`src/rtl/harv_dmem_wb_bridge_if.sv`:
```
// Bus bundles for the HARV data-memory bridge: the core request/grant port
// and the single-master Wishbone classic data_mem bus.
interface harv_dmem_if #(
  parameter int unsigned ADDR_WIDTH = 32
);
  logic                  req;
  logic                  wren;
  logic [1:0]            ben;
  logic                  usgn;
  logic [ADDR_WIDTH-1:0] addr;
  logic [31:0]           wdata;
  logic                  gnt;
  logic                  err;
  logic [31:0]           rdata;

  modport master (
    output req, wren, ben, usgn, addr, wdata,
    input  gnt, err, rdata
  );

  modport slave (
    input  req, wren, ben, usgn, addr, wdata,
    output gnt, err, rdata
  );
endinterface

interface harv_wb_if #(
  parameter int unsigned ADDR_WIDTH = 32
);
  logic                  cyc;
  logic                  stb;
  logic                  we;
  logic [3:0]            sel;
  logic [ADDR_WIDTH-1:0] addr;
  logic [31:0]           wdata;
  logic [31:0]           rdata;
  logic                  ack;

  modport master (
    output cyc, stb, we, sel, addr, wdata,
    input  rdata, ack
  );

  modport slave (
    input  cyc, stb, we, sel, addr, wdata,
    output rdata, ack
  );
endinterface

```
`src/rtl/harv_dmem_wb_bridge.sv`:
```
// Converts HARV dmem request/grant accesses into Wishbone classic cycles with
// lane steering, load extension, misalignment detection and ack timeout.
module harv_dmem_wb_bridge #(
  parameter int unsigned TIMEOUT_CYCLES = 255,
  parameter int unsigned ADDR_WIDTH     = 32
) (
  input  logic       clk_i,
  input  logic       rstn_i,
  harv_dmem_if.slave dmem,
  harv_wb_if.master  wb
);

  localparam int unsigned CNT_W = $clog2(TIMEOUT_CYCLES + 1);
  localparam logic [CNT_W-1:0] CNT_LAST = CNT_W'(TIMEOUT_CYCLES - 1);

  typedef enum logic [1:0] {
    IDLE,
    BUS,
    RESP
  } state_t;

  function automatic logic is_misaligned(input logic [1:0] ben, input logic [1:0] off);
    if (ben[1]) return off != 2'b00;
    if (ben[0]) return off[0];
    return 1'b0;
  endfunction

  function automatic logic [3:0] lane_sel(input logic [1:0] ben, input logic [1:0] off);
    if (ben[1]) return 4'b1111;
    if (ben[0]) return 4'b0011 << off;
    return 4'b0001 << off;
  endfunction

  function automatic logic [31:0] lane_data(input logic [1:0] ben, input logic [31:0] wdata);
    if (ben[1]) return wdata;
    if (ben[0]) return {2{wdata[15:0]}};
    return {4{wdata[7:0]}};
  endfunction

  // Shift the addressed lane down to bit 0, then extend to 32 bits.
  function automatic logic [31:0] load_extend(input logic [31:0] word, input logic [1:0] off,
                                              input logic [1:0] ben, input logic usgn);
    logic [31:0]        lane;
    logic signed [15:0] half_s;
    logic signed [7:0]  byte_s;
    lane   = word >> {off, 3'b000};
    half_s = signed'(lane[15:0]);
    byte_s = signed'(lane[7:0]);
    if (ben[1]) return word;
    if (ben[0]) return usgn ? {16'h0000, lane[15:0]} : 32'(half_s);
    return usgn ? {24'h000000, lane[7:0]} : 32'(byte_s);
  endfunction

  state_t                state;
  logic [CNT_W-1:0]      cnt;
  logic                  cyc_q;
  logic                  we_q;
  logic [3:0]            sel_q;
  logic [ADDR_WIDTH-1:0] addr_q;
  logic [31:0]           wdata_q;
  logic [1:0]            off_q;
  logic [1:0]            ben_q;
  logic                  usgn_q;
  logic                  gnt_q;
  logic                  err_q;
  logic [31:0]           rdata_q;

  always_ff @(posedge clk_i or negedge rstn_i) begin
    if (!rstn_i) begin
      state   <= IDLE;
      cnt     <= '0;
      cyc_q   <= 1'b0;
      we_q    <= 1'b0;
      sel_q   <= 4'b0000;
      addr_q  <= '0;
      wdata_q <= 32'h0;
      off_q   <= 2'b00;
      ben_q   <= 2'b00;
      usgn_q  <= 1'b0;
      gnt_q   <= 1'b0;
      err_q   <= 1'b0;
      rdata_q <= 32'h0;
    end else begin
      case (state)
        IDLE: begin
          if (dmem.req) begin
            if (is_misaligned(dmem.ben, dmem.addr[1:0])) begin
              // Rejected without touching the bus; a failed load reads as zero.
              state <= RESP;
              gnt_q <= 1'b1;
              err_q <= 1'b1;
              if (!dmem.wren) rdata_q <= 32'h0;
            end else begin
              state   <= BUS;
              cnt     <= '0;
              cyc_q   <= 1'b1;
              we_q    <= dmem.wren;
              sel_q   <= lane_sel(dmem.ben, dmem.addr[1:0]);
              addr_q  <= {dmem.addr[ADDR_WIDTH-1:2], 2'b00};
              wdata_q <= lane_data(dmem.ben, dmem.wdata);
              off_q   <= dmem.addr[1:0];
              ben_q   <= dmem.ben;
              usgn_q  <= dmem.usgn;
            end
          end
        end

        BUS: begin
          // An ack in the last counted cycle takes priority over the timeout.
          if (wb.ack) begin
            state <= RESP;
            cyc_q <= 1'b0;
            gnt_q <= 1'b1;
            err_q <= 1'b0;
            if (!we_q) rdata_q <= load_extend(wb.rdata, off_q, ben_q, usgn_q);
          end else if (cnt == CNT_LAST) begin
            state <= RESP;
            cyc_q <= 1'b0;
            gnt_q <= 1'b1;
            err_q <= 1'b1;
            if (!we_q) rdata_q <= 32'h0;
          end else begin
            cnt <= cnt + 1'b1;
          end
        end

        RESP: begin
          state <= IDLE;
          cnt   <= '0;
          gnt_q <= 1'b0;
          err_q <= 1'b0;
        end

        default: begin
          state <= IDLE;
          cyc_q <= 1'b0;
          gnt_q <= 1'b0;
          err_q <= 1'b0;
        end
      endcase
    end
  end

  assign wb.cyc     = cyc_q;
  assign wb.stb     = cyc_q;
  assign wb.we      = we_q;
  assign wb.sel     = sel_q;
  assign wb.addr    = addr_q;
  assign wb.wdata   = wdata_q;
  assign dmem.gnt   = gnt_q;
  assign dmem.err   = err_q;
  assign dmem.rdata = rdata_q;

endmodule

```
`src/flat_wrapper.sv`:
```
// flat-port wrapper written by rule: the top's interface ports become plain ports
module harv_dmem_wb_bridge_flat 
#(
  parameter int unsigned TIMEOUT_CYCLES = 255,
  parameter int unsigned ADDR_WIDTH     = 32
)
  (clk_i, rstn_i, dmem_req, dmem_wren, dmem_ben, dmem_usgn, dmem_addr, dmem_wdata, dmem_gnt, dmem_err, dmem_rdata, wb_cyc, wb_stb, wb_we, wb_sel, wb_addr, wb_wdata, wb_rdata, wb_ack);
  harv_dmem_if #(.ADDR_WIDTH(ADDR_WIDTH)) dmem_i ();
  harv_wb_if #(.ADDR_WIDTH(ADDR_WIDTH)) wb_i ();
  input  logic clk_i;
  input  logic rstn_i;
  input wire logic [$bits(dmem_i.req)-1:0] dmem_req;
  input wire logic [$bits(dmem_i.wren)-1:0] dmem_wren;
  input wire logic [$bits(dmem_i.ben)-1:0] dmem_ben;
  input wire logic [$bits(dmem_i.usgn)-1:0] dmem_usgn;
  input wire logic [$bits(dmem_i.addr)-1:0] dmem_addr;
  input wire logic [$bits(dmem_i.wdata)-1:0] dmem_wdata;
  output wire logic [$bits(dmem_i.gnt)-1:0] dmem_gnt;
  output wire logic [$bits(dmem_i.err)-1:0] dmem_err;
  output wire logic [$bits(dmem_i.rdata)-1:0] dmem_rdata;
  output wire logic [$bits(wb_i.cyc)-1:0] wb_cyc;
  output wire logic [$bits(wb_i.stb)-1:0] wb_stb;
  output wire logic [$bits(wb_i.we)-1:0] wb_we;
  output wire logic [$bits(wb_i.sel)-1:0] wb_sel;
  output wire logic [$bits(wb_i.addr)-1:0] wb_addr;
  output wire logic [$bits(wb_i.wdata)-1:0] wb_wdata;
  input wire logic [$bits(wb_i.rdata)-1:0] wb_rdata;
  input wire logic [$bits(wb_i.ack)-1:0] wb_ack;
  assign dmem_i.req = dmem_req;
  assign dmem_i.wren = dmem_wren;
  assign dmem_i.ben = dmem_ben;
  assign dmem_i.usgn = dmem_usgn;
  assign dmem_i.addr = dmem_addr;
  assign dmem_i.wdata = dmem_wdata;
  assign dmem_gnt = dmem_i.gnt;
  assign dmem_err = dmem_i.err;
  assign dmem_rdata = dmem_i.rdata;
  assign wb_cyc = wb_i.cyc;
  assign wb_stb = wb_i.stb;
  assign wb_we = wb_i.we;
  assign wb_sel = wb_i.sel;
  assign wb_addr = wb_i.addr;
  assign wb_wdata = wb_i.wdata;
  assign wb_i.rdata = wb_rdata;
  assign wb_i.ack = wb_ack;
  harv_dmem_wb_bridge #(.TIMEOUT_CYCLES(TIMEOUT_CYCLES), .ADDR_WIDTH(ADDR_WIDTH)) u_core (.clk_i(clk_i), .rstn_i(rstn_i), .dmem(dmem_i), .wb(wb_i));
endmodule
```
`config.mk`:
```
export PLATFORM = ihp-sg13g2
export DESIGN_NAME = harv_dmem_wb_bridge_flat
export DESIGN_NICKNAME = d
export VERILOG_FILES = /design/src/rtl/harv_dmem_wb_bridge_if.sv /design/src/rtl/harv_dmem_wb_bridge.sv /design/src/flat_wrapper.sv
export SDC_FILE = /design/constraint.sdc
export NUM_CORES = 1
export LEC_CHECK = 0
export BUFFER_PORTS_ARGS = -buffer_cell sg13g2_buf_2
export CORE_ASPECT_RATIO = 1.75
export CORE_MARGIN = 35
export CORE_UTILIZATION = 52
export CTS_CLUSTER_DIAMETER = 40
export CTS_CLUSTER_SIZE = 6
export DETAILED_ROUTE_END_ITERATION = 6
export GPL_ROUTABILITY_DRIVEN = 0
export PLACE_DENSITY = 0.81
export SYNTH_ARGS = -nofsm -noshare
export SYNTH_HDL_FRONTEND = slang
export SYNTH_SLANG_ARGS = --single-unit
```
`constraint.sdc`:
```
create_clock -name clk_i -period 1.4 [get_ports clk_i]
set_clock_uncertainty 0.15 [all_clocks]
set_input_delay 0.21 -clock clk_i [delete_from_list [all_inputs] [get_ports clk_i]]
set_output_delay 0.21 -clock clk_i [all_outputs]
set_load 0.02 [all_outputs]
```
==> impl_table.tex, run 1 <==
\begin{tabular}{lr}
\hline
Metric & Value \\
\hline
\multicolumn{2}{l}{\textbf{Clock network}} \\
CTS tree & built \\
Root buffer selected by CTS & buf\_8 \\
Clk Latency, worst-skew pair & 360 ps \\
Clock-pin transition on the worst setup and hold timing paths & 30 ps \\
Maximum clock path buffer count & 3 \\
CTS Buf Count & 49 \\
H-tree levels & 5 \\
Clock tree sinks & 117 \\
\multicolumn{2}{l}{\textbf{Run status}} \\
Violated checks & fanout limit \\
Status & complete, but fails checks \\
\multicolumn{2}{l}{\textbf{Global route}} \\
Global-route track usage on Metal2 & 0.270 \\
Largest net degree at the start of global routing & 17 \\
Overflow left after global routing & 0 \\
Global-route usage over all layers & 0.105 \\
First-pass GRT wire length & 51.9 mm \\
Global routing usage on Metal4 & 0.0112 \\
Via count of the first global-routing pass & 6115 \\
GR Metal3 Demand/Resource & 0.154 \\
Gr busiest metal & Metal2 \\
Antenna violations before repair & 0 \\
\multicolumn{2}{l}{\textbf{Route}} \\
Routed WL per cell & 37.7 um \\
Drc violations & 0 \\
Post-Route WL & 37.0 mm \\
Number of vias per cell & 6.41 \\
Number of detailed-route iterations in the first pass & 5 \\
Number of DRC markers in iteration 0 & 464 \\
DRT antenna net count & 0 \\
Routed vias & 6298 \\
\multicolumn{2}{l}{\textbf{Min path}} \\
Worst hold stages & 3 \\
Worst min-delay path endpoint & u\_core.wb.wdata[15] \\
Worst hold-check path type & in2reg \\
Hold Crit Start & dmem\_wdata[15] \\
\multicolumn{2}{l}{\textbf{Setup path}} \\
Register-to-Register Path Depth & 7 \\
Largest stage delay, worst path & 420 ps \\
CP Max Fanout & 4 \\
Cell with the largest stage delay on the worst path & dlygate4sd3\_1 \\
Cell family with most CP delay & buffers and inverters \\
Flop2flop setup slack & 60 ps \\
Sequence of cells on the critical path & dlygate4sd3\_1 -> buf\_2 -> nand2b\_1 -> a21oi\_1 -> a21oi\_1 -> dlygate4sd3\_1 -> o21ai\_1 \\
Arrival time worst endpoint & 1460 ps \\
Worst reg2reg path startpoint & u\_core.cnt[1] \\
Critical path startpoint category & input pin \\
Logic depth of the worst setup path including buffers & 7 \\
Type of element capturing the critical path & register \\
Critical path required time & 1470 ps \\
Buf+Inv Stages, Crit Path & 3 \\
End of the worst register-to-register path & u\_core.dmem.rdata[22] \\
Path type of the worst setup path & in2reg \\
\multicolumn{2}{l}{\textbf{Synth}} \\
Sequential element share of the synthesized area & 0.542 \\
Synth top area share & 0.542 \\
Distinct cell type count after synthesis & 33 \\
Cell area after technology mapping & 10600 um2 \\
Biggest area contributors in the synthesized netlist & dfrbpq\_1 (54\%), mux2\_1 (11\%), o21ai\_1 (5.4\%), nand2\_1 (4.0\%), nand3\_1 (3.4\%) \\
Gate count after technology mapping & 568 \\
Flip-flop and latch count after synthesis & 117 \\
Synth warnings & 1 \\
Post-synthesis area per instance & 18.6 um2 \\
Top cell type by total area after synthesis & dfrbpq\_1 \\
Commonest register cell after synthesis & dfrbpq\_1 \\
\multicolumn{2}{l}{\textbf{Timing}} \\
\# setup viols final & 0 \\
Number of hold violations in the final report & 0 \\
Final worst hold slack & 22.6 ps \\
Transition time of the tightest slew-check pin & 288 ps \\
Share of the cycle needed by the critical path after routing & 0.992 \\
Post-layout minimum cycle time & 1390 ps \\
Slew headroom & 0.885 \\
Number of max-fanout violations in the final report & 1 \\
Achievable Freq & 720 MHz \\
Max-slew violation total from the final report & 0 \\
\multicolumn{2}{l}{\textbf{Cells and area}} \\
Storage cell area & 5730 um2 \\
Number of standard cells in the layout, taps in and fillers out & 983 \\
Inserted Diodes & 0 \\
Most frequent standard cell in the layout excluding fill and tap cells & buf\_2 \\
Commonest non-fill, non-tap cells in the layout & buf\_2 (227), dfrbpq\_1 (116), dlygate4sd3\_1 (99), mux2\_1 (67), o21ai\_1 (63) \\
\# nets final & 1078 \\
Fraction of layout instances using a drive strength above 1 & 0.308 \\
Fillers & 655 \\
Area used by multi-input combinational logic & 4070 um2 \\
Area growth from synthesis to layout & 49.8\% \\
Utilization of the core after routing & 0.796 \\
\multicolumn{2}{l}{\textbf{Power and ir drop}} \\
Reported leakage power & 441 nW \\
Share of total power in the clock network & 0.294 \\
Net switching fraction of the power & 0.280 \\
Internal power component & 0.0118 W \\
Comb pwr share & 0.269 \\
Peak ir drop on the vdd network & 11600 uV \\
Switching power & 0.00458 W \\
Overall Power & 0.0164 W \\
Relative contribution of sequential cells to total power & 0.437 \\
Power density relative to cell area & 1030 nW/um2 \\
\multicolumn{2}{l}{\textbf{Die}} \\
Die Span Y & 259 um \\
Horizontal die dimension & 178 um \\
Total die area & 46000 um2 \\
Count of inserted tapcells & 0 \\
Number of ports placed on the die boundary & 209 \\
Initial cell density of the core & 0.531 \\
Number of standard-cell rows in the floorplan & 49 \\
Core Area & 19900 um2 \\
\multicolumn{2}{l}{\textbf{Placed design}} \\
Placed wire-length estimate after detailed placement & 24.3 mm \\
Buffers added on ports & 206 \\
Cell total after placement & 818 \\
\multicolumn{2}{l}{\textbf{Flow run}} \\
Max Cap Viol & 0 \\
\hline
\end{tabular}
layer usage:
metal / share of wire / wire [um] / vias up
Metal1: - / - / 2876
Metal2: 0.49 / 18200 / 3017
Metal3: 0.43 / 15900 / 395
Metal4: 0.079 / 2930 / 10
Metal5: 0.0012 / 43 / -
final cells by class:
class | instances | area share
Clock buffer | 49 | 0.0949
Inverter | 28 | 0.00985
Sequential cell | 117 | 0.362
Multi-Input combinational cell | 380 | 0.257
Tie cell | 2 | 0.000916
Timing Repair Buffer | 396 | 0.272
Clock inverter | 11 | 0.00378
registers in the layout, indices dropped and copies added (netlist names):
name	count
u_core.wb.cyc	1
u_core.usgn_q	1
u_core.wb.addr	30
u_core.dmem.gnt	1
u_core.state	2
u_core.dmem.err	1
u_core.off_q	2
u_core.cnt	8
u_core.dmem.rdata	32
u_core.wb.we	1
u_core.wb.sel	4
u_core.wb.wdata	32
u_core.ben_q	2
power by group through the flow:
stage	Combinational (W)	Sequential (W)	Clock [W]
after detailed placement	0.00406	0.00710	0
final	0.00441	0.00715	0.00480
after global routing	0.00473	0.00725	0.00500
after floorplan	0.00164	0.00766	0
after CTS	0.00427	0.00708	0.00476
after global placement	0.00395	0.00704	0
cells by family after synthesis:
logic type | synth area share
other | 0.000686
buffers and inverters | 0.0751
flip-flops | 0.542
XOR/XNOR | 0.00686
multiplexers | 0.115
AO/OA/AOI/OAI | 0.108
AND/OR/NAND/NOR | 0.152
through the flow:
stage	setup TNS (ps)	area [um2]	worst slack, ps
2_1_floorplan	0	10600	98.1
3_5_place_dp	-882	12600	-60.8
5_1_grt	-16.5	15800	-16.5
4_1_cts	0	15800	16.3
3_3_place_gp	0	12600	6.22
6_report	0	15800	11.0
cell usage after synthesis (all sizes together) (3+ instances only):
| library cell | count |
|---|---|
| a22oi | 15 |
| a21oi | 39 |
| nand2 | 61 |
| buf | 42 |
| nand2b | 23 |
| inv | 28 |
| nand3 | 40 |
| nand3b | 5 |
| xor2 | 3 |
| nor3 | 9 |
| dfrbpq | 117 |
| mux2 | 67 |
| nor2 | 27 |
| nor2b | 12 |
| o21ai | 63 |
| nand4 | 4 |
| or2 | 3 |
worst reg2reg max path, stage delays in order, from the launching register on:
cell      delay (ps)
dfrbpq_1         220
nand3_1          160
nor3_2           120
o21ai_1          100
buf_4            100
buf_2            120
nand3_1           90
nand3_1          120
repair_timing:
item,in CTS,in global routing
setup buffers,1,5
setup endpoints to repair,3,58
hold buffers,99,0
endpoints found under the hold margin,93,0
pin swaps,1,5
cloned,0,0
resized for setup,0,8
how the worst max path moves through the flow:
stage	startpoint	to	slack, ps
floorplan	dmem_ben[0]	u_core.wb.addr[14]	100
finish	dmem_wdata[0]	u_core.wb.wdata[24]	10
global placement	dmem_ben[1]	u_core.wb.addr[24]	6
CTS	u_core.off_q[1]	u_core.dmem.rdata[31]	20
detailed placement	dmem_ben[1]	u_core.wb.addr[27]	-60
global route	u_core.cnt[1]	u_core.dmem.rdata[22]	-20
Power figures use the tool's default switching activity.
==> run 2: changes to the inputs <==
--- a/config.mk
+++ b/config.mk
@@ -6,6 +6,7 @@
 export NUM_CORES = 1
 export LEC_CHECK = 0
 export BUFFER_PORTS_ARGS = -buffer_cell sg13g2_buf_2
+export CAP_MARGIN = 10
 export CORE_ASPECT_RATIO = 1.75
 export CORE_MARGIN = 35
 export CORE_UTILIZATION = 52
@@ -13,7 +14,8 @@
 export CTS_CLUSTER_SIZE = 6
 export DETAILED_ROUTE_END_ITERATION = 6
 export GPL_ROUTABILITY_DRIVEN = 0
-export PLACE_DENSITY = 0.81
+export GPL_TIMING_DRIVEN = 0
+export PLACE_DENSITY = 0.82
 export SYNTH_ARGS = -nofsm -noshare
 export SYNTH_HDL_FRONTEND = slang
 export SYNTH_SLANG_ARGS = --single-unit
==> run 2 against run 1 <==
Against the previous run:
- the flow still finishes with violations (fanout limit)
- sequential power decreased by 1%
- non-clock buffer count increased by 31
- clock power about the same
- critical endpoint is now u_core.dmem.rdata[8]
==> impl_table.tex, run 2 (synthesis gave the netlist of run 1 again) <==
\begin{tabular}{lr}
\hline
Metric & Value \\
\hline
\multicolumn{2}{l}{\textbf{Run status}} \\
Status & complete, but fails checks (unchanged) \\
Violated checks & fanout limit (unchanged) \\
\multicolumn{2}{l}{\textbf{Route}} \\
DRT antenna net count & 0 (unchanged) \\
Number of DRC markers in iteration 0 & 550 (was 464) \\
Routed WL per cell & 38.3 um (was 37.7 um) \\
Number of detailed-route iterations in the first pass & 5 (unchanged) \\
Post-Route WL & 38.8 mm (was 37.0 mm) \\
Drc violations & 0 (unchanged) \\
Routed vias & 6574 (was 6298) \\
Number of vias per cell & 6.48 (was 6.41) \\
\multicolumn{2}{l}{\textbf{Setup path}} \\
Flop2flop setup slack & 60 ps (about the same) \\
Path type of the worst setup path & in2reg (unchanged) \\
Critical path startpoint category & input pin (unchanged) \\
CP Max Fanout & 8 (was 4) \\
Setup crit start & dmem\_ben[1] (was dmem\_wdata[0]) \\
Worst reg2reg path startpoint & u\_core.ben\_q[0] (was u\_core.cnt[1]) \\
Arrival time worst endpoint & 1470 ps (was 1460 ps) \\
Type of element capturing the critical path & register (unchanged) \\
Critical path required time & 1480 ps (was 1470 ps) \\
Register-to-Register Path Depth & 8 (was 7) \\
\multicolumn{2}{l}{\textbf{Timing}} \\
Worst path setup slack after routing & 12.8 ps (was 11.0 ps) \\
Transition time of the tightest slew-check pin & 280 ps (was 288 ps) \\
Number of max-fanout violations in the final report & 1 (unchanged) \\
Max-slew violation total from the final report & 0 (unchanged) \\
\# setup viols final & 0 (unchanged) \\
Slew headroom & 0.888 (was 0.885) \\
Number of hold violations in the final report & 0 (unchanged) \\
Share of the cycle needed by the critical path after routing & 0.991 (was 0.992) \\
Achievable Freq & 721 MHz (was 720 MHz) \\
Post-layout minimum cycle time & 1390 ps (about the same) \\
\multicolumn{2}{l}{\textbf{Die}} \\
Die Span Y & 259 um (unchanged) \\
Number of standard-cell rows in the floorplan & 49 (unchanged) \\
Horizontal die dimension & 178 um (unchanged) \\
Core Area & 19900 um2 (unchanged) \\
Total die area & 46000 um2 (unchanged) \\
Initial cell density of the core & 0.531 (unchanged) \\
Count of inserted tapcells & 0 (unchanged) \\
Number of ports placed on the die boundary & 209 (unchanged) \\
\multicolumn{2}{l}{\textbf{Global route}} \\
Overflow left after global routing & 0 (unchanged) \\
First-pass GRT wire length & 53.3 mm (was 51.9 mm) \\
Antenna violations before repair & 0 (unchanged) \\
Largest net degree at the start of global routing & 17 (unchanged) \\
Global-route usage over all layers & 0.108 (was 0.105) \\
Via count of the first global-routing pass & 6349 (was 6115) \\
\multicolumn{2}{l}{\textbf{Clock network}} \\
H-tree levels & 5 (unchanged) \\
Maximum clock path buffer count & 3 (unchanged) \\
Clock-pin transition on the worst setup and hold timing paths & 20 ps (was 30 ps) \\
CTS tree & built (unchanged) \\
Clock tree sinks & 117 (unchanged) \\
Root buffer selected by CTS & buf\_8 (unchanged) \\
Clk Latency, worst-skew pair & 370 ps (was 360 ps) \\
CTS Buf Count & 49 (unchanged) \\
\multicolumn{2}{l}{\textbf{Cells and area}} \\
Final Instance Area & 16600 um2 (was 15800 um2) \\
\# nets final & 1109 (was 1078) \\
Fraction of layout instances using a drive strength above 1 & 0.328 (was 0.308) \\
Commonest non-fill, non-tap cells in the layout & buf\_2 (221), dfrbpq\_1 (114), dlygate4sd3\_1 (99), buf\_1 (67), mux2\_1 (67) (was buf\_2 (227), dfrbpq\_1 (116), dlygate4sd3\_1 (99), mux2\_1 (67), o21ai\_1 (63)) \\
Area growth from synthesis to layout & 57.0\% (was 49.8\%) \\
Inserted Diodes & 0 (unchanged) \\
Utilization of the core after routing & 0.834 (was 0.796) \\
Most frequent standard cell in the layout excluding fill and tap cells & buf\_2 (unchanged) \\
Number of standard cells in the layout, taps in and fillers out & 1014 (was 983) \\
\multicolumn{2}{l}{\textbf{Placed design}} \\
Post-placement setup slack & -749 ps (was -60.8 ps) \\
Buffers added on ports & 205 (was 206) \\
Cell area reported after detailed placement & 12800 um2 (was 12600 um2) \\
Cell total after placement & 825 (was 818) \\
Placed wire-length estimate after detailed placement & 25.1 mm (was 24.3 mm) \\
\multicolumn{2}{l}{\textbf{Min path}} \\
Worst hold-check path type & in2reg (unchanged) \\
Worst hold stages & 4 (was 3) \\
Hold Crit Start & wb\_rdata[7] (was dmem\_wdata[15]) \\
\multicolumn{2}{l}{\textbf{Power and ir drop}} \\
Overall Power & 0.0168 W (was 0.0164 W) \\
Reported leakage power & 413 nW (was 441 nW) \\
Peak ir drop on the vdd network & 12300 uV (was 11600 uV) \\
Power density relative to cell area & 1010 nW/um2 (was 1030 nW/um2) \\
\multicolumn{2}{l}{\textbf{Flow run}} \\
Max Cap Viol & 0 (unchanged) \\
\hline
\end{tabular}
==> run 2: timing repair <==
action | in CTS | in global routing
hold endpoints to repair | 98 | 2
pin swaps | 9 | 15
setup endpoints to repair | 98 | 71
resized for setup | 46 | 40
setup buffers | 17 | 19
hold buffers | 98 | 2
==> run 2: where the power goes <==
group / internal [W] / switching [W]
Clock: 0.00340 / 0.00141
Sequential: 0.00649 / 0.000580
Combinational: 0.00223 / 0.00270
Total: 0.0121 / 0.00469
==> run 2: metrics by stage <==
| stage | setup TNS [ps] | hold WS [ps] |
|---|---|---|
| global route | -104 | 25.4 |
| global placement | -66310 | 123 |
| CTS | 0 | 1.33 |
| floorplan | 0 | 122 |
| finish | 0 | 16.8 |
| detailed placement | -39100 | 126 |
==> run 2: cell type report <==
cell class	count	area, um2
tie	2	14.5
inverter	28	161
clock inverter	11	59.9
multi-input combinational	380	4100
timing repair buffer	388	4380
clock buffer	49	1500
sequential	117	5740
fill	592	3300
buffer	39	660
==> run 2: path summary, 6_finish.rpt <==
| path | endpoint |
|---|---|
| worst max-delay path | u_core.dmem.rdata[8] |
| worst min-delay path | u_core.dmem.rdata[7] |
| worst max register to register | u_core.dmem.rdata[8] |
| worst min register to register | u_core.wb.wdata[31] |
| max in group asynchronous | u_core.wb.wdata[18] |
| min in group asynchronous | u_core.dmem.rdata[29] |
==> run 2: metal layers <==
layer / GRT usage / vias to the layer above / wire (um)
Metal5: 0 / - / 57
Metal4: 0.00997 / 6 / 3690
Metal3: 0.157 / 461 / 16200
Metal2: 0.281 / 3180 / 18900
Metal1: - / 2927 / -
==> run 2: critical path: stages <==
cell and delay, ps:
buf_2 80, nor2_2 60, buf_8 80, buf_1 200, nor3_2 200, nand2_2 140, buf_1 130, nand2_2 70
buf_4 110, buf_4 110, o21ai_1 80
==> run 3: changes to the inputs <==
--- a/config.mk
+++ b/config.mk
@@ -5,6 +5,7 @@
 export SDC_FILE = /design/constraint.sdc
 export NUM_CORES = 1
 export LEC_CHECK = 0
+export ABC_AREA = 1
 export BUFFER_PORTS_ARGS = -buffer_cell sg13g2_buf_2
 export CAP_MARGIN = 10
 export CORE_ASPECT_RATIO = 1.75
==> run 3 against run 2 <==
Against the previous run:
- the run ends with fanout limit, setup timing unresolved
- worst setup slack got worse by 76 ps
- critical path depth increased by 3
- die area increased by 0.88%
- combinational power increased by 19%
- sequential share of layout area decreased by 1.3 points
- non-clock buffer count increased by 10
- total power increased by 5.3%
- critical path type unchanged
- global-route usage increased by 0.65 points
- highest routed layer unchanged
==> impl_table.tex, run 3 <==
\begin{tabular}{lr}
\hline
Metric & Value \\
\hline
\multicolumn{2}{l}{\textbf{Die}} \\
Initial cell density of the core & 0.534 (was 0.531) \\
Die Span Y & 260 um (was 259 um) \\
Horizontal die dimension & 179 um (was 178 um) \\
Number of ports placed on the die boundary & 209 (unchanged) \\
Total die area & 46400 um2 (was 46000 um2) \\
Count of inserted tapcells & 0 (unchanged) \\
Core Area & 20100 um2 (was 19900 um2) \\
Number of standard-cell rows in the floorplan & 49 (unchanged) \\
\multicolumn{2}{l}{\textbf{Timing}} \\
Achievable Freq & 683 MHz (was 721 MHz) \\
Max-slew violation total from the final report & 0 (unchanged) \\
Worst path setup slack after routing & -63.1 ps (was 12.8 ps) \\
Accumulated negative setup slack & -1180 ps (was 0 ps) \\
Transition time of the tightest slew-check pin & 323 ps (was 280 ps) \\
Number of hold violations in the final report & 0 (unchanged) \\
Number of max-fanout violations in the final report & 1 (unchanged) \\
Unrepaired setup endpoints after global routing & true \\
Final worst hold slack & 28.4 ps (was 16.8 ps) \\
Share of the cycle needed by the critical path after routing & 1.05 (was 0.991) \\
\# setup viols final & 41 (was 0) \\
Slew headroom & 0.871 (was 0.888) \\
Post-layout minimum cycle time & 1460 ps (was 1390 ps) \\
\multicolumn{2}{l}{\textbf{Clock network}} \\
H-tree levels & 5 (unchanged) \\
Clock tree sinks & 117 (unchanged) \\
Clk Latency, worst-skew pair & 370 ps (about the same) \\
Maximum clock path buffer count & 3 (unchanged) \\
Root buffer selected by CTS & buf\_8 (unchanged) \\
CTS Buf Count & 49 (unchanged) \\
CTS tree & built (unchanged) \\
Clock-pin transition on the worst setup and hold timing paths & 20 ps (about the same) \\
\multicolumn{2}{l}{\textbf{Setup path}} \\
Cell with the largest stage delay on the worst path & buf\_2 (was buf\_1) \\
Path type of the worst setup path & in2reg (unchanged) \\
Arrival time worst endpoint & 1560 ps (was 1470 ps) \\
Sequence of cells on the critical path & buf\_16 -> buf\_2 -> nand2\_2 -> nand2\_2 -> nand2\_2 -> nand2\_2 -> buf\_1 -> nand3\_1 -> buf\_2 -> nor2\_2 -> buf\_2 -> buf\_8 -> nand3\_1 -> nand2\_1 (was buf\_2 -> nor2\_2 -> buf\_8 -> buf\_1 -> nor3\_2 -> nand2\_2 -> buf\_1 -> nand2\_2 -> buf\_4 -> buf\_4 -> o21ai\_1) \\
Largest stage delay, worst path & 140 ps (was 200 ps) \\
CP dominant cell by count & nand2\_2 \\
Buf+Inv Stages, Crit Path & 6 (unchanged) \\
CP Max Fanout & 8 (unchanged) \\
Cell family with most CP delay & simple AND/OR/NAND/NOR gates (was buffers and inverters) \\
Critical path startpoint category & input pin (unchanged) \\
Type of element capturing the critical path & register (unchanged) \\
Critical path required time & 1490 ps (was 1480 ps) \\
\multicolumn{2}{l}{\textbf{Route}} \\
DRT antenna net count & 0 (unchanged) \\
Routed vias & 7633 (was 6574) \\
Number of vias per cell & 6.68 (was 6.48) \\
Drc violations & 0 (unchanged) \\
Post-Route WL & 44.4 mm (was 38.8 mm) \\
Number of detailed-route iterations in the first pass & 5 (unchanged) \\
Number of DRC markers in iteration 0 & 912 (was 550) \\
Routed WL per cell & 38.8 um (was 38.3 um) \\
\multicolumn{2}{l}{\textbf{Global route}} \\
Global routing usage on Metal4 & 0.0173 (was 0.00997) \\
GR Metal3 Demand/Resource & 0.164 (was 0.157) \\
Largest net degree at the start of global routing & 17 (unchanged) \\
Global-route usage over all layers & 0.115 (was 0.108) \\
First-pass GRT wire length & 57.5 mm (was 53.3 mm) \\
Global-route track usage on Metal2 & 0.291 (was 0.281) \\
Antenna violations before repair & 1 (was 0) \\
Via count of the first global-routing pass & 6898 (was 6349) \\
Overflow left after global routing & 0 (unchanged) \\
Gr busiest metal & Metal2 (unchanged) \\
\multicolumn{2}{l}{\textbf{Synth}} \\
Sequential element share of the synthesized area & 0.535 (was 0.542) \\
Cell area after technology mapping & 10700 um2 (was 10600 um2) \\
Biggest area contributors in the synthesized netlist & dfrbpq\_1 (53\%), nand2\_1 (12\%), mux2\_1 (6.8\%), o21ai\_1 (4.5\%), a21oi\_1 (3.8\%) (was dfrbpq\_1 (54\%), mux2\_1 (11\%), o21ai\_1 (5.4\%), nand2\_1 (4.0\%), nand3\_1 (3.4\%)) \\
Gate count after technology mapping & 683 (was 568) \\
Flip-flop and latch count after synthesis & 117 (unchanged) \\
Synth top area share & 0.535 (was 0.542) \\
Top cell type by total area after synthesis & dfrbpq\_1 (unchanged) \\
Most frequent cells after synthesis & nand2\_1 (180), dfrbpq\_1 (117), inv\_1 (64) (was dfrbpq\_1 (117), mux2\_1 (67), o21ai\_1 (63)) \\
Commonest register cell after synthesis & dfrbpq\_1 (unchanged) \\
Synth warnings & 1 (unchanged) \\
Post-synthesis area per instance & 15.7 um2 (was 18.6 um2) \\
Distinct cell type count after synthesis & 26 (was 33) \\
Most numerous cell in the Yosys netlist & nand2\_1 (was dfrbpq\_1) \\
\multicolumn{2}{l}{\textbf{Cells and area}} \\
Utilization of the core after routing & 0.863 (was 0.834) \\
Number of standard cells in the layout, taps in and fillers out & 1143 (was 1014) \\
\# nets final & 1237 (was 1109) \\
Final Instance Area & 17300 um2 (was 16600 um2) \\
Commonest non-fill, non-tap cells in the layout & buf\_2 (227), nand2\_1 (162), dfrbpq\_1 (105), dlygate4sd3\_1 (96), buf\_1 (70) (was buf\_2 (221), dfrbpq\_1 (114), dlygate4sd3\_1 (99), buf\_1 (67), mux2\_1 (67)) \\
Fillers & 579 (was 592) \\
Fraction of layout instances using a drive strength above 1 & 0.356 (was 0.328) \\
Most frequent standard cell in the layout excluding fill and tap cells & buf\_2 (unchanged) \\
Area growth from synthesis to layout & 61.7\% (was 57.0\%) \\
\multicolumn{2}{l}{\textbf{Placed design}} \\
Cell area reported after detailed placement & 13000 um2 (was 12800 um2) \\
Placed wire-length estimate after detailed placement & 26.1 mm (was 25.1 mm) \\
Cell total after placement & 944 (was 825) \\
Buffers added on ports & 205 (unchanged) \\
\multicolumn{2}{l}{\textbf{Power and ir drop}} \\
Power density relative to cell area & 1020 nW/um2 (was 1010 nW/um2) \\
Peak ir drop on the vdd network & 17000 uV (was 12300 uV) \\
Reported leakage power & 386 nW (was 413 nW) \\
\multicolumn{2}{l}{\textbf{Min path}} \\
Worst hold-check path type & in2reg (unchanged) \\
\multicolumn{2}{l}{\textbf{Flow run}} \\
Max Cap Viol & 0 (unchanged) \\
\multicolumn{2}{l}{\textbf{Run status}} \\
Violated checks & fanout limit, setup timing (was fanout limit) \\
Status & complete, but fails checks (unchanged) \\
\hline
\end{tabular}
run 3: cell types whose count changed after synthesis, moves of 10 or more:
cell / delta
nor2b_1: -10
nand2b_1: -21
nand2_1: +121
nand2_2: +28
mux2_1: -27
o21ai_1: -10
inv_1: +37
nor2_1: +19
nand3_1: -11
run 3: cell type report:
cell class / count / area, um2 / share of cell area
Sequential cell: 117 / 5750 / 0.332
Timing Repair Buffer: 400 / 4690 / 0.270
Multi-Input combinational cell: 459 / 4330 / 0.250
Clock buffer: 49 / 1500 / 0.0868
Buffer: 37 / 575 / 0.0332
Inverter: 67 / 405 / 0.0233
Clock inverter: 11 / 59.9 / 0.00345
Tie cell: 2 / 14.5 / 0.000837
Antenna cell: 1 / 5.44 / 0.000314
run 3: cells by family after synthesis:
family / share of synthesized area
flops: 0.535
mux: 0.0677
buf+inv: 0.0701
other cells: 0.000677
simple gates: 0.226
compound gates: 0.101
run 3: metal layers:
| layer | vias up | wire length [um] |
|---|---|---|
| Metal1 | 3221 | - |
| Metal2 | 3609 | 20200 |
| Metal3 | 774 | 17700 |
| Metal4 | 29 | 6330 |
| Metal5 | - | 115 |
run 3: worst min-delay path, cell delays in order:
cell and delay, ps:
buf_2 60, inv_1 70, a21oi_1 80, nand3_1 50, nand2_1 40
run 3: through the flow:
stage / worst slack (ps) / power [W]
finish: -63.1 / 0.0177
global route: -164 / 0.0183
detailed placement: -709 / 0.0113
CTS: -1.46 / 0.0166
global placement: -644 / 0.0111
floorplan: 70.7 / 0.00927
run 3: power by group:
part / internal (W) / switching, W / total (W)
clock: 0.00341 / 0.00148 / 0.00489
combinational: 0.00251 / 0.00335 / 0.00586
sequential: 0.00634 / 0.000627 / 0.00697
run 3: worst paths after layout:
path | end | slack (ps) | depth (start not counted) | startpoint
max | u_core.dmem.rdata[14] | -60 | 14 | dmem_ben[0]
min | u_core.dmem.rdata[8] | 30 | 5 | wb_rdata[8]
max reg2reg | u_core.dmem.rdata[14] | -60 | 11 | u_core.cnt[2]
min reg2reg | u_core.dmem.err | 140 | 2 | u_core.dmem.err
max in group asynchronous | u_core.wb.wdata[22] | 210 | 5 | rstn_i
min in group asynchronous | u_core.wb.wdata[24] | 220 | 3 | rstn_i
run 3: timing repair:
item | in CTS | in global routing
endpoints found under the hold margin | 96 | 0
pin swaps | 8 | 14
setup buffers | 19 | 26
hold buffers | 96 | 0
gates resized for setup | 72 | 91
endpoints found under the setup margin | 99 | 99
